**config.mk**
```make
export PLATFORM = asap7
export DESIGN_NAME = radar_echo_emulator
export DESIGN_NICKNAME = d
export VERILOG_FILES = /design/src/rtl/radar_echo_emulator.sv
export SDC_FILE = /design/constraint.sdc
export NUM_CORES = 1
export LEC_CHECK = 0
export BUFFER_PORTS_ARGS = -buffer_cell BUFx2_ASAP7_75t_R
export CAP_MARGIN = 15
export CELL_PAD_IN_SITES_DETAIL_PLACEMENT = 1
export CELL_PAD_IN_SITES_GLOBAL_PLACEMENT = 2
export CORE_MARGIN = 0.75
export CORE_UTILIZATION = 40
export CORNER = BC
export CTS_CLUSTER_SIZE = 10
export DETAILED_ROUTE_END_ITERATION = 16
export HOLD_SLACK_MARGIN = 5.0
export PLACE_DENSITY_LB_ADDON = 0.1
export SLEW_MARGIN = 10
export SYNTH_ARGS = -nofsm -noshare
export SYNTH_HDL_FRONTEND = slang
export SYNTH_SLANG_ARGS = --single-unit
```
**constraint.sdc**
```tcl
# times in ps, capacitances in fF
create_clock -name CLK -period 340 [get_ports CLK]
set_clock_uncertainty 5 [all_clocks]
set_input_delay 68 -clock CLK [delete_from_list [all_inputs] [get_ports CLK]]
set_output_delay 68 -clock CLK [all_outputs]
set_load 3 [all_outputs]
```
**src/rtl/radar_echo_emulator.sv**
```systemverilog
// Purpose : emulates a point-target radar echo by delaying each transmit trigger edge.
// Latency : echo rises cur_delay cycles after the trigger edge and stays high ECHO_WIDTH cycles.
// Backpr. : none; trigger edges arriving while a pulse is in flight are dropped and flagged.
//
// Ports
//   CLK                 single clock, 1 cycle = 1 us, rising edge
//   RST                 asynchronous active-high reset
//   radar_pulse_trigger transmitter trigger level; a rising edge starts a pulse
//   target_present      high while the emulated target is in range
//   load                one-cycle strobe that loads echo_delay into the delay register
//   echo_delay          new round-trip delay in cycles (150 m per cycle)
//   closing_rate        cycles removed from the delay after every completed echo
//   radar_echo          emulated echo, registered
//   emu_state           0 IDLE, 1 WAIT, 2 ECHO
//   echo_count          completed echoes, saturating at 255
//   missed_pulse        sticky: a trigger edge arrived while busy
module radar_echo_emulator #(
    parameter int ECHO_WIDTH  = 10,
    parameter int MIN_DELAY   = 2,
    parameter int RESET_DELAY = 100
) (
    input  logic        CLK,
    input  logic        RST,
    input  logic        radar_pulse_trigger,
    input  logic        target_present,
    input  logic        load,
    input  logic [15:0] echo_delay,
    input  logic [7:0]  closing_rate,
    output logic        radar_echo,
    output logic [1:0]  emu_state,
    output logic [7:0]  echo_count,
    output logic        missed_pulse
);

    typedef enum logic [1:0] {
        ST_IDLE = 2'd0,
        ST_WAIT = 2'd1,
        ST_ECHO = 2'd2,
        ST_BAD  = 2'd3
    } state_t;

    localparam logic [15:0] MIN_D     = 16'(MIN_DELAY);
    localparam logic [15:0] RST_D     = 16'(RESET_DELAY);
    // ECHO counts down to zero, so it is preloaded with one less than the width.
    localparam logic [15:0] ECHO_LAST = 16'(ECHO_WIDTH - 1);

    state_t      state;
    logic [15:0] counter;
    logic [15:0] cur_delay;
    logic        trig_prev;
    // trig_armed stays low after reset until the trigger has been seen low once,
    // so a trigger that was already high across reset release is not an edge.
    logic        trig_armed;
    logic        trig_rise;

    logic [16:0] closed_delay;
    logic [15:0] next_closed;
    logic [15:0] load_delay;

    assign trig_rise = radar_pulse_trigger & ~trig_prev & trig_armed;

    // Closing update done one bit wider so a large closing_rate cannot wrap.
    assign closed_delay = {1'b0, cur_delay} - {9'd0, closing_rate};

    always_comb begin
        next_closed = closed_delay[15:0];
        if (closed_delay[16] || (closed_delay[15:0] < MIN_D)) begin
            next_closed = MIN_D;
        end
    end

    assign load_delay = (echo_delay < MIN_D) ? MIN_D : echo_delay;

    // state itself is a register, so the exported state is registered too.
    assign emu_state = state;

    always_ff @(posedge CLK or posedge RST) begin
        if (RST) begin
            state        <= ST_IDLE;
            counter      <= 16'd0;
            cur_delay    <= RST_D;
            trig_prev    <= 1'b0;
            trig_armed   <= 1'b0;
            radar_echo   <= 1'b0;
            echo_count   <= 8'd0;
            missed_pulse <= 1'b0;
        end else begin
            trig_prev <= radar_pulse_trigger;
            if (!radar_pulse_trigger) begin
                trig_armed <= 1'b1;
            end

            case (state)
                ST_IDLE: begin
                    radar_echo <= 1'b0;
                    // With no target the edge is simply consumed: no echo, no flag.
                    if (trig_rise && target_present) begin
                        state   <= ST_WAIT;
                        counter <= cur_delay;
                    end
                end

                ST_WAIT: begin
                    if (trig_rise) begin
                        missed_pulse <= 1'b1;
                    end
                    if (!target_present) begin
                        // Target left range: abandon this pulse, delay untouched.
                        state   <= ST_IDLE;
                        counter <= 16'd0;
                    end else if (counter <= 16'd1) begin
                        // Counter was loaded with cur_delay at the edge, so the
                        // echo rises exactly cur_delay edges after it.
                        state      <= ST_ECHO;
                        radar_echo <= 1'b1;
                        counter    <= ECHO_LAST;
                    end else begin
                        counter <= counter - 16'd1;
                    end
                end

                ST_ECHO: begin
                    // Target loss here is ignored: the echo already left the target.
                    if (trig_rise) begin
                        missed_pulse <= 1'b1;
                    end
                    if (counter == 16'd0) begin
                        state      <= ST_IDLE;
                        radar_echo <= 1'b0;
                        cur_delay  <= next_closed;
                        if (echo_count != 8'hFF) begin
                            echo_count <= echo_count + 8'd1;
                        end
                    end else begin
                        counter <= counter - 16'd1;
                    end
                end

                default: begin
                    state      <= ST_IDLE;
                    radar_echo <= 1'b0;
                    counter    <= 16'd0;
                end
            endcase

            // Placed after the case so an explicit load overrides the closing update.
            if (load) begin
                cur_delay <= load_delay;
            end
        end
    end

endmodule

```
==> impl_metrics.env, run 1 <==
export IMPL_worstSkewPairLatency_ps=44
export IMPL_grt_pass1_vias=3585
export IMPL_status="finished clean"
export IMPL_multiInputGateArea_sq_um=27.5
export IMPL_start_util=0.409
export IMPL_path_cells="NAND2x1 > FAx1 > MAJx2 > MAJx2 > OAI21x1 > AND5x1 > OA22x2 > AND5x1 > AND4x1 > OA21x2"
export IMPL_hold_depth=1
export IMPL_drive_above_1_share=0.337
export IMPL_cts_max_level=2
export IMPL_routed_via_density=7.07
export IMPL_yosys_top_cells_area="DFFASRHQNx1, XNOR2x2, AO21x1, INVx1, AO32x1"
export IMPL_die_w_um=12.5
export IMPL_finalSetupTns_ps=0
export IMPL_clock_sinks=46
export IMPL_drc=0
export IMPL_worst_path_buf_inv=0
export IMPL_min_period_ps=309
export IMPL_regArea_sq_um=17.4
export IMPL_final_common_cell="INVx1"
export IMPL_synth_warnings=1
export IMPL_dieArea_sq_um=156
export IMPL_synthesis_area_sq_um=48.4
export IMPL_worst_slew_pin_slew_ps=77.2
export IMPL_clk_pin_slew_ps=21
export IMPL_hold_path_startpoint="radar_pulse_trigger"
export IMPL_synthCells=352
export IMPL_min_to="trig_prev"
export IMPL_hold_class="input pin to flop"
export IMPL_fmaxAchievable_ghz=3.24
export IMPL_grt_max_degree=47
export IMPL_clockBufferDepth=2
export IMPL_io_pins=41
export IMPL_reg2reg_depth=10
export IMPL_die_h_um=12.5
export IMPL_p_per_area_nw_per_um2=14600
export IMPL_reg2reg_to="cur_delay[1]"
export IMPL_cts_root_buf="BUFx4"
export IMPL_drt_iter0_drc=107
export IMPL_hold_viol=0
export IMPL_vias=3668
export IMPL_finalCritPeriodShare=0.909
export IMPL_nFillCells=810
export IMPL_postSynthAreaPerCell_sq_um=0.138
export IMPL_max_stage_delay_ps=57
export IMPL_place_gp_congestion=0.577
export IMPL_cts_tree="done"
export IMPL_critPathTopFamily="simple AND/OR/NAND/NOR gates"
export IMPL_overflow=0
export IMPL_cp_start_kind="flop"
export IMPL_cts_inserted_buffers=5
export IMPL_utilization=0.474
export IMPL_rsz0062_at_grt="false"
export IMPL_ys_ff_latch=46
export IMPL_worst_setup_path_end_kind="flop"
export IMPL_p_leak_nw=28.0
export IMPL_antenna_cells=0
export IMPL_finalSetupViolations=0
export IMPL_ant_nets=0
export IMPL_synth_top_area_share=0.360
export IMPL_worstReg2RegStart="cur_delay[0]"
export IMPL_cts_setup_buffers=0
export IMPL_cap_violations=0
export IMPL_ir_drop_uv=6210
export IMPL_num_rows=40
export IMPL_yosysTopAreaCell="DFFASRHQNx1"
export IMPL_area_delta_synth_final_pct=15.8
export IMPL_drv_slew=0
export IMPL_synth_top_flop_cell="DFFASRHQNx1"
export IMPL_drtPass1Iterations=4
export IMPL_path_max_fanout=5
export IMPL_arrival_ps=337
export IMPL_reg2reg_slack_ps=31
export IMPL_grtUsageTotal=0.0918
export IMPL_grt_pass1_wl_um=1780
export IMPL_dp_hpwl_um=865
export IMPL_cts_hold_buffers=0
export IMPL_finalNetCount=468
export IMPL_core_area_sq_um=118
export IMPL_startpoint="cur_delay[0]"
export IMPL_seq_area_frac_synth=0.360
export IMPL_worstPathRequired_ps=368
export IMPL_slew_headroom=0.759
export IMPL_layout_common_cells="INVx1, DFFASRHQNx1, TIEHIx1, BUFx2, AO21x1"
export IMPL_async_flop_share=1.00
export IMPL_cts_repair_resized=0
export IMPL_wl_um=1130
export IMPL_synth_cell_types=46
export IMPL_cp_slowest_cell="DFFASRHQNx1"
export IMPL_critPathKind="flop to flop"
export IMPL_portBuffers=40
export IMPL_wl_per_cell_um=2.17
-- synth_stat cells (7+ instances only) --
cell type and count:
INVx1 49, DFFASRHQNx1 46, AO21x1 29, OA21x2 17, XNOR2x2 17, AO32x1 16, NOR2x1 15, NAND2x1 13
OR2x2 13, AND3x1 12, AND2x2 11, AND4x1 11, OR3x1 11, BUFx2 8, OAI21x1 8, AO221x1 7
AOI21x1 7, MAJx2 7, OA211x2 7
-- state kept, by name, summed over array words and instances (netlist names) --
name,flops
counter,16
cur_delay,16
echo_count,8
emu_state,2
missed_pulse,1
radar_echo,1
trig_armed,1
trig_prev,1
-- how the worst max path moves through the flow --
stage,endpoint,slack (ps),cells past startpoint
after floorplan,cur_delay[1],42,10
after global placement,cur_delay[1],19,11
after detailed placement,cur_delay[1],14,11
after CTS,cur_delay[1],32,10
after global routing,cur_delay[1],22,10
final,cur_delay[1],31,10
-- power breakdown --
group | internal (mW) | switching, mW
combinational | 0.201 | 0.204
sequential | 0.216 | 0.0558
clock | 0.0703 | 0.0725
-- worst register-to-register path: stages (launching register included) --
cell	delay, ps
DFFASRHQNx1	57
NAND2x1	23
FAx1	24
MAJx2	26
MAJx2	23
OAI21x1	10
AND5x1	33
OA22x2	22
AND5x1	35
AND4x1	25
OA21x2	16
-- per-stage QoR --
step	cells	hold WS (ps)	power, mW	instance area, sq um	setup WS, ps
2_1_floorplan	397	29.2	0.629	50.4	41.5
3_3_place_gp	511	30.5	0.679	55.1	19.3
3_5_place_dp	511	30.9	0.682	55.1	14.2
4_1_cts	519	17.2	0.822	56.1	31.7
5_1_grt	519	15.9	0.849	56.1	22.4
6_report	519	17.9	0.820	56.1	31.0
-- final cells by class --
cell class | instances | share of cell area
Clock buffer | 7 | 0.0164
Clock inverter | 1 | 0.00156
Inverter | 50 | 0.0393
Multi-Input combinational cell | 242 | 0.491
Sequential cell | 46 | 0.311
Tap cell | 80 | 0.0416
Tie cell | 46 | 0.0359
Timing Repair Buffer | 47 | 0.0639
-- layer usage --
metal / up-vias / GRT usage / routed length [um]
M5: 0 / 0.0211 / 23
M6: 0 / 0 / 0
M1: 1381 / - / -
M4: 28 / 0.0165 / 59
M2: 2133 / 0.213 / 475
M7: - / 0 / 0
M3: 126 / 0.195 / 568
-- kinds of logic (layout without fill, tap and decap cells) --
kind of cell             after synthesis  after routing  share of synthesized area
buffers and inverters                 63            105                     0.0708
flip-flops                            46             46                      0.360
other                                  1             46                   0.000903
XOR/XNOR                              23             23                     0.0765
AND/OR/NAND/NOR                      101            101                      0.201
AO/OA/AOI/OAI                        110            110                      0.267
adder cells (fa/ha/maj)                8              8                     0.0232
(Power assumes the default switching activity.)
==> run 2, diff against run 1 <==
RECOVER_POWER = 50   (was default)
==> impl_metrics.env, run 2 (synthesis gave the netlist of run 1 again) <==
export IMPL_status="finished clean"
export IMPL_dp_hpwl_um=865
export IMPL_intPower_uw=486
export IMPL_drt_iter0_drc=107
export IMPL_die_w_um=12.5
export IMPL_cts_repair_resized=0
export IMPL_worst_slew_pin_slew_ps=160
export IMPL_p_per_area_nw_per_um2=14600
export IMPL_cap_violations=0
export IMPL_drc=0
export IMPL_dieArea_sq_um=156
export IMPL_cts_tree="done"
export IMPL_rsz0062_at_grt="false"
export IMPL_path_max_fanout=5
export IMPL_grt_max_degree=47
export IMPL_wl_per_cell_um=2.17
export IMPL_critPathKind="flop to flop"
export IMPL_cts_root_buf="BUFx4"
export IMPL_vias=3667
export IMPL_nFillCells=810
export IMPL_finalSetupViolations=0
export IMPL_cts_setup_buffers=0
export IMPL_cp_slowest_cell="DFFASRHQNx1"
export IMPL_finalCritPeriodShare=0.909
export IMPL_finalSetupTns_ps=0
export IMPL_drive_above_1_share=0.337
export IMPL_p_switching_uw=332
export IMPL_clock_sinks=46
export IMPL_area_delta_synth_final_pct=15.7
export IMPL_worst_slack_ps=31.0
export IMPL_fmaxAchievable_ghz=3.24
export IMPL_cts_inserted_buffers=5
export IMPL_num_rows=40
export IMPL_cts_max_level=2
export IMPL_dr_wl_m4_um=59
export IMPL_p_leak_nw=27.9
export IMPL_core_area_sq_um=118
export IMPL_min_period_ps=309
export IMPL_layout_top_registers="counter: 16 flops, cur_delay: 16 flops, echo_count: 8 flops"
export IMPL_drtPass1Iterations=4
export IMPL_layout_common_cells="INVx1, DFFASRHQNx1, TIEHIx1, BUFx2, AO21x1"
export IMPL_io_pins=41
export IMPL_hold_viol=0
export IMPL_worstSkewPairLatency_ps=44
export IMPL_overflow=0
export IMPL_drv_slew=0
export IMPL_worstPathRequired_ps=368
export IMPL_m2Wirelength_um=475
export IMPL_wl_m3_um=568
export IMPL_grt_pass1_vias=3585
export IMPL_finalNetCount=468
export IMPL_portBuffers=40
export IMPL_cp_start_kind="flop"
export IMPL_cts_hold_buffers=0
export IMPL_ir_drop_uv=6210
export IMPL_arrival_ps=337
export IMPL_place_gp_congestion=0.577
export IMPL_sequentialPowerShare=0.333
export IMPL_power_frac_clock=0.175
export IMPL_grt_pass1_wl_um=1780
export IMPL_stdcell_count=519
export IMPL_antenna_cells=0
export IMPL_routed_via_density=7.07
export IMPL_final_common_cell="INVx1"
export IMPL_wl_um=1130
export IMPL_die_h_um=12.5
export IMPL_hold_class="input pin to flop"
export IMPL_clockBufferDepth=2
export IMPL_placedCellCount=511
export IMPL_whs_ps=17.9
export IMPL_max_stage_delay_ps=57
export IMPL_reg2reg_slack_ps=31
export IMPL_slew_headroom=0.501
export IMPL_pre_cts_ws_ps=14.2
export IMPL_clk_pin_slew_ps=21
export IMPL_ant_nets=0
export IMPL_swShare=0.406
export IMPL_grtUsageTotal=0.0918
export IMPL_path_cells="NAND2x1 > FAx1 > MAJx2 > MAJx2 > OAI21x1 > AND5x1 > OA22x2 > AND5x1 > AND4x1 > OA21x2"
export IMPL_power_frac_comb=0.493
export IMPL_worst_setup_path_end_kind="flop"
export IMPL_start_util=0.409
export IMPL_dr_max_layer_used="M5"
[run 2: cell types whose count changed in the layout (fill, tap and decap cells not counted)]
cell and delta:
BUFx6f -1, BUFx2 +2, BUFx3 -1
[run 2: cell type report]
cell class	count	area, sq um	area share
Multi-Input combinational cell	242	27.5	0.491
Sequential cell	46	17.4	0.311
Timing Repair Buffer	47	3.50	0.0625
Tap cell	80	2.33	0.0417
Inverter	50	2.20	0.0393
Tie cell	46	2.01	0.0359
Clock buffer	7	0.919	0.0164
Clock inverter	1	0.0875	0.00156
[run 2: power by group through the flow]
stage	Sequential, mW	Combinational, mW	Clock, mW
2_1_floorplan	0.268	0.361	0
3_3_place_gp	0.277	0.401	0
3_5_place_dp	0.277	0.405	0
4_1_cts	0.272	0.406	0.144
5_1_grt	0.276	0.422	0.150
6_report	0.272	0.403	0.143
[run 2: critical path, delay by kind of cell (launching register included)]
| kind | cells | cell delay [ps] |
|---|---|---|
| simple gates | 4 | 114 |
| fa+ha+maj | 3 | 72 |
| flops | 1 | 57 |
| compound gates | 3 | 47 |
[run 2: path summary, 6_finish.rpt]
check,startpoint,endpoint,cells past startpoint
min in group asynchronous,RST,counter[11],3
setup reg to reg,cur_delay[0],cur_delay[1],10
hold / removal,radar_pulse_trigger,trig_prev,1
hold reg to reg,trig_armed,trig_armed,1
setup / recovery,cur_delay[0],cur_delay[1],10
max in group asynchronous,RST,cur_delay[2],3
[run 2: stage by stage]
stage               instance area (sq um)  total power, mW  utilization
finish                               56.0            0.818        0.473
global route                         56.0            0.848        0.473
CTS                                  56.1            0.822        0.474
detailed placement                   55.1            0.682        0.465
global placement                     55.1            0.679        0.465
floorplan                            50.4            0.629            -
[run 2: layer usage]
metal	vias up	global-route usage
M1	1381	-
M6	0	0
M4	28	0.0165
M5	0	0.0211
M7	-	0
M3	126	0.195
M2	2132	0.213
==> run 3, diff against run 2 <==
CELL_PAD_IN_SITES_DETAIL_PLACEMENT = default   (was 1)
CELL_PAD_IN_SITES_GLOBAL_PLACEMENT = default   (was 2)
CORE_UTILIZATION = 50   (was 40)
PLACE_DENSITY = 0.71   (was default)
PLACE_DENSITY_LB_ADDON = default   (was 0.1)
==> impl_metrics.env, run 3 (synthesis gave the netlist of run 1 again) <==
export IMPL_cts_setup_buffers=0
export IMPL_placedCellCount=501
export IMPL_die_w_um=11.3
export IMPL_wl_per_cell_um=2.00
export IMPL_worst_slew_pin_slew_ps=139
export IMPL_place_gp_congestion=0.614
export IMPL_drt_iter0_drc=135
export IMPL_cts_repair_resized=0
export IMPL_cp_start_kind="flop"
export IMPL_path_cells="NAND2x1 > FAx1 > MAJx2 > MAJx2 > OAI21x1 > AND5x1 > OA22x2 > AND5x1 > AND4x1 > OA21x2"
export IMPL_worstSkewPairLatency_ps=42
export IMPL_portBuffers=40
export IMPL_fmaxAchievable_ghz=3.25
export IMPL_final_common_cell="INVx1"
export IMPL_finalSetupTns_ps=0
export IMPL_vias=3737
export IMPL_cts_max_level=2
export IMPL_critPathKind="flop to flop"
export IMPL_layout_top_registers="counter: 16 flops, cur_delay: 16 flops, echo_count: 8 flops"
export IMPL_routed_via_density=7.36
export IMPL_antenna_cells=0
export IMPL_num_rows=36
export IMPL_status="finished clean"
export IMPL_overflow=0
export IMPL_sequentialPowerShare=0.342
export IMPL_io_pins=41
export IMPL_hold_viol=0
export IMPL_die_h_um=11.3
export IMPL_stdcell_count=508
export IMPL_power_frac_clock=0.158
export IMPL_drtPass1Iterations=4
export IMPL_ant_nets=0
export IMPL_intPower_uw=474
export IMPL_whs_ps=19.1
export IMPL_reg2reg_depth=10
export IMPL_hold_depth=1
export IMPL_start_util=0.507
export IMPL_worst_setup_path_end_kind="flop"
export IMPL_cts_inserted_buffers=5
export IMPL_cp_depth=10
export IMPL_clockBufferDepth=2
export IMPL_grt_pass1_vias=3379
export IMPL_grt_max_degree=28
export IMPL_placed_cell_area_sq_um=54.6
export IMPL_postLayoutCellArea_sq_um=55.4
export IMPL_area_delta_synth_final_pct=14.4
export IMPL_critPathTopFamily="simple AND/OR/NAND/NOR gates"
export IMPL_cts_root_buf="BUFx2"
export IMPL_worstPathRequired_ps=367
export IMPL_drc=0
export IMPL_grtUsageTotal=0.0991
export IMPL_dieArea_sq_um=129
export IMPL_hold_class="input pin to flop"
export IMPL_path_max_fanout=5
export IMPL_cap_violations=0
export IMPL_worst_path_buf_inv=0
export IMPL_arrival_ps=334
export IMPL_core_area_sq_um=95.5
export IMPL_finalCritPeriodShare=0.905
export IMPL_clk_pin_slew_ps=31
export IMPL_swShare=0.407
export IMPL_clock_sinks=46
export IMPL_power_frac_comb=0.500
export IMPL_slew_headroom=0.564
export IMPL_ir_drop_uv=4330
export IMPL_finalSetupViolations=0
export IMPL_max_stage_delay_ps=59
export IMPL_p_leak_nw=27.6
export IMPL_finalNetCount=466
export IMPL_cp_slowest_cell="DFFASRHQNx1"
export IMPL_p_per_area_nw_per_um2=14400
export IMPL_drive_above_1_share=0.333
export IMPL_cts_tree="done"
export IMPL_grt_pass1_wl_um=1610
export IMPL_cts_hold_buffers=0
export IMPL_rsz0062_at_grt="false"
export IMPL_drv_slew=0
export IMPL_dp_hpwl_um=781
export IMPL_layout_common_cells="INVx1, BUFx2, DFFASRHQNx1, TIEHIx1, AO21x1"
export IMPL_wl_um=1020
export IMPL_p_switching_uw=325
export IMPL_min_period_ps=308
run 3: cell types whose count changed in the layout (fill, tap and decap cells not counted), sizes merged:
cell and delta:
INV -1, BUF -2
run 3: worst paths after layout:
kind,from,end,slack (ps)
max,cur_delay[0],cur_delay[1],32
min,radar_pulse_trigger,trig_prev,19
max reg2reg,cur_delay[0],cur_delay[1],32
min reg2reg,trig_armed,trig_armed,33
max in group asynchronous,RST,echo_count[4],202
min in group asynchronous,RST,counter[15],49
run 3: layout make-up:
type	count	area, sq um
Fill cell	541	40.1
Multi-Input combinational cell	242	27.5
Sequential cell	46	17.4
Timing Repair Buffer	45	3.31
Inverter	50	2.20
Tap cell	72	2.10
Tie cell	46	2.01
Clock buffer	7	0.831
run 3: layer usage:
metal | vias up | global-route usage | wire [um]
M3 | 267 | 0.201 | 512
M5 | 0 | 0.0223 | 29
M6 | 0 | 0 | 0
M1 | 1375 | - | -
M4 | 35 | 0.0167 | 91
M7 | - | 0 | 0
M2 | 2060 | 0.243 | 384
run 3: power groups by stage:
stage          clock (mW)  sequential, mW  combinational, mW
3_3_place_gp            0           0.277              0.394
3_5_place_dp            0           0.277              0.398
6_report            0.126           0.273              0.400
4_1_cts             0.128           0.273              0.399
5_1_grt             0.133           0.276              0.416
2_1_floorplan           0           0.268              0.361
run 3: through the flow:
| step | total power [mW] | worst slack [ps] | utilization |
|---|---|---|---|
| after global placement | 0.671 | 20.2 | 0.572 |
| after global routing | 0.826 | 26.0 | 0.580 |
| after CTS | 0.799 | 33.2 | 0.580 |
| after floorplan | 0.629 | 41.5 | - |
| final | 0.800 | 32.4 | 0.580 |
| after detailed placement | 0.675 | 15.4 | 0.572 |
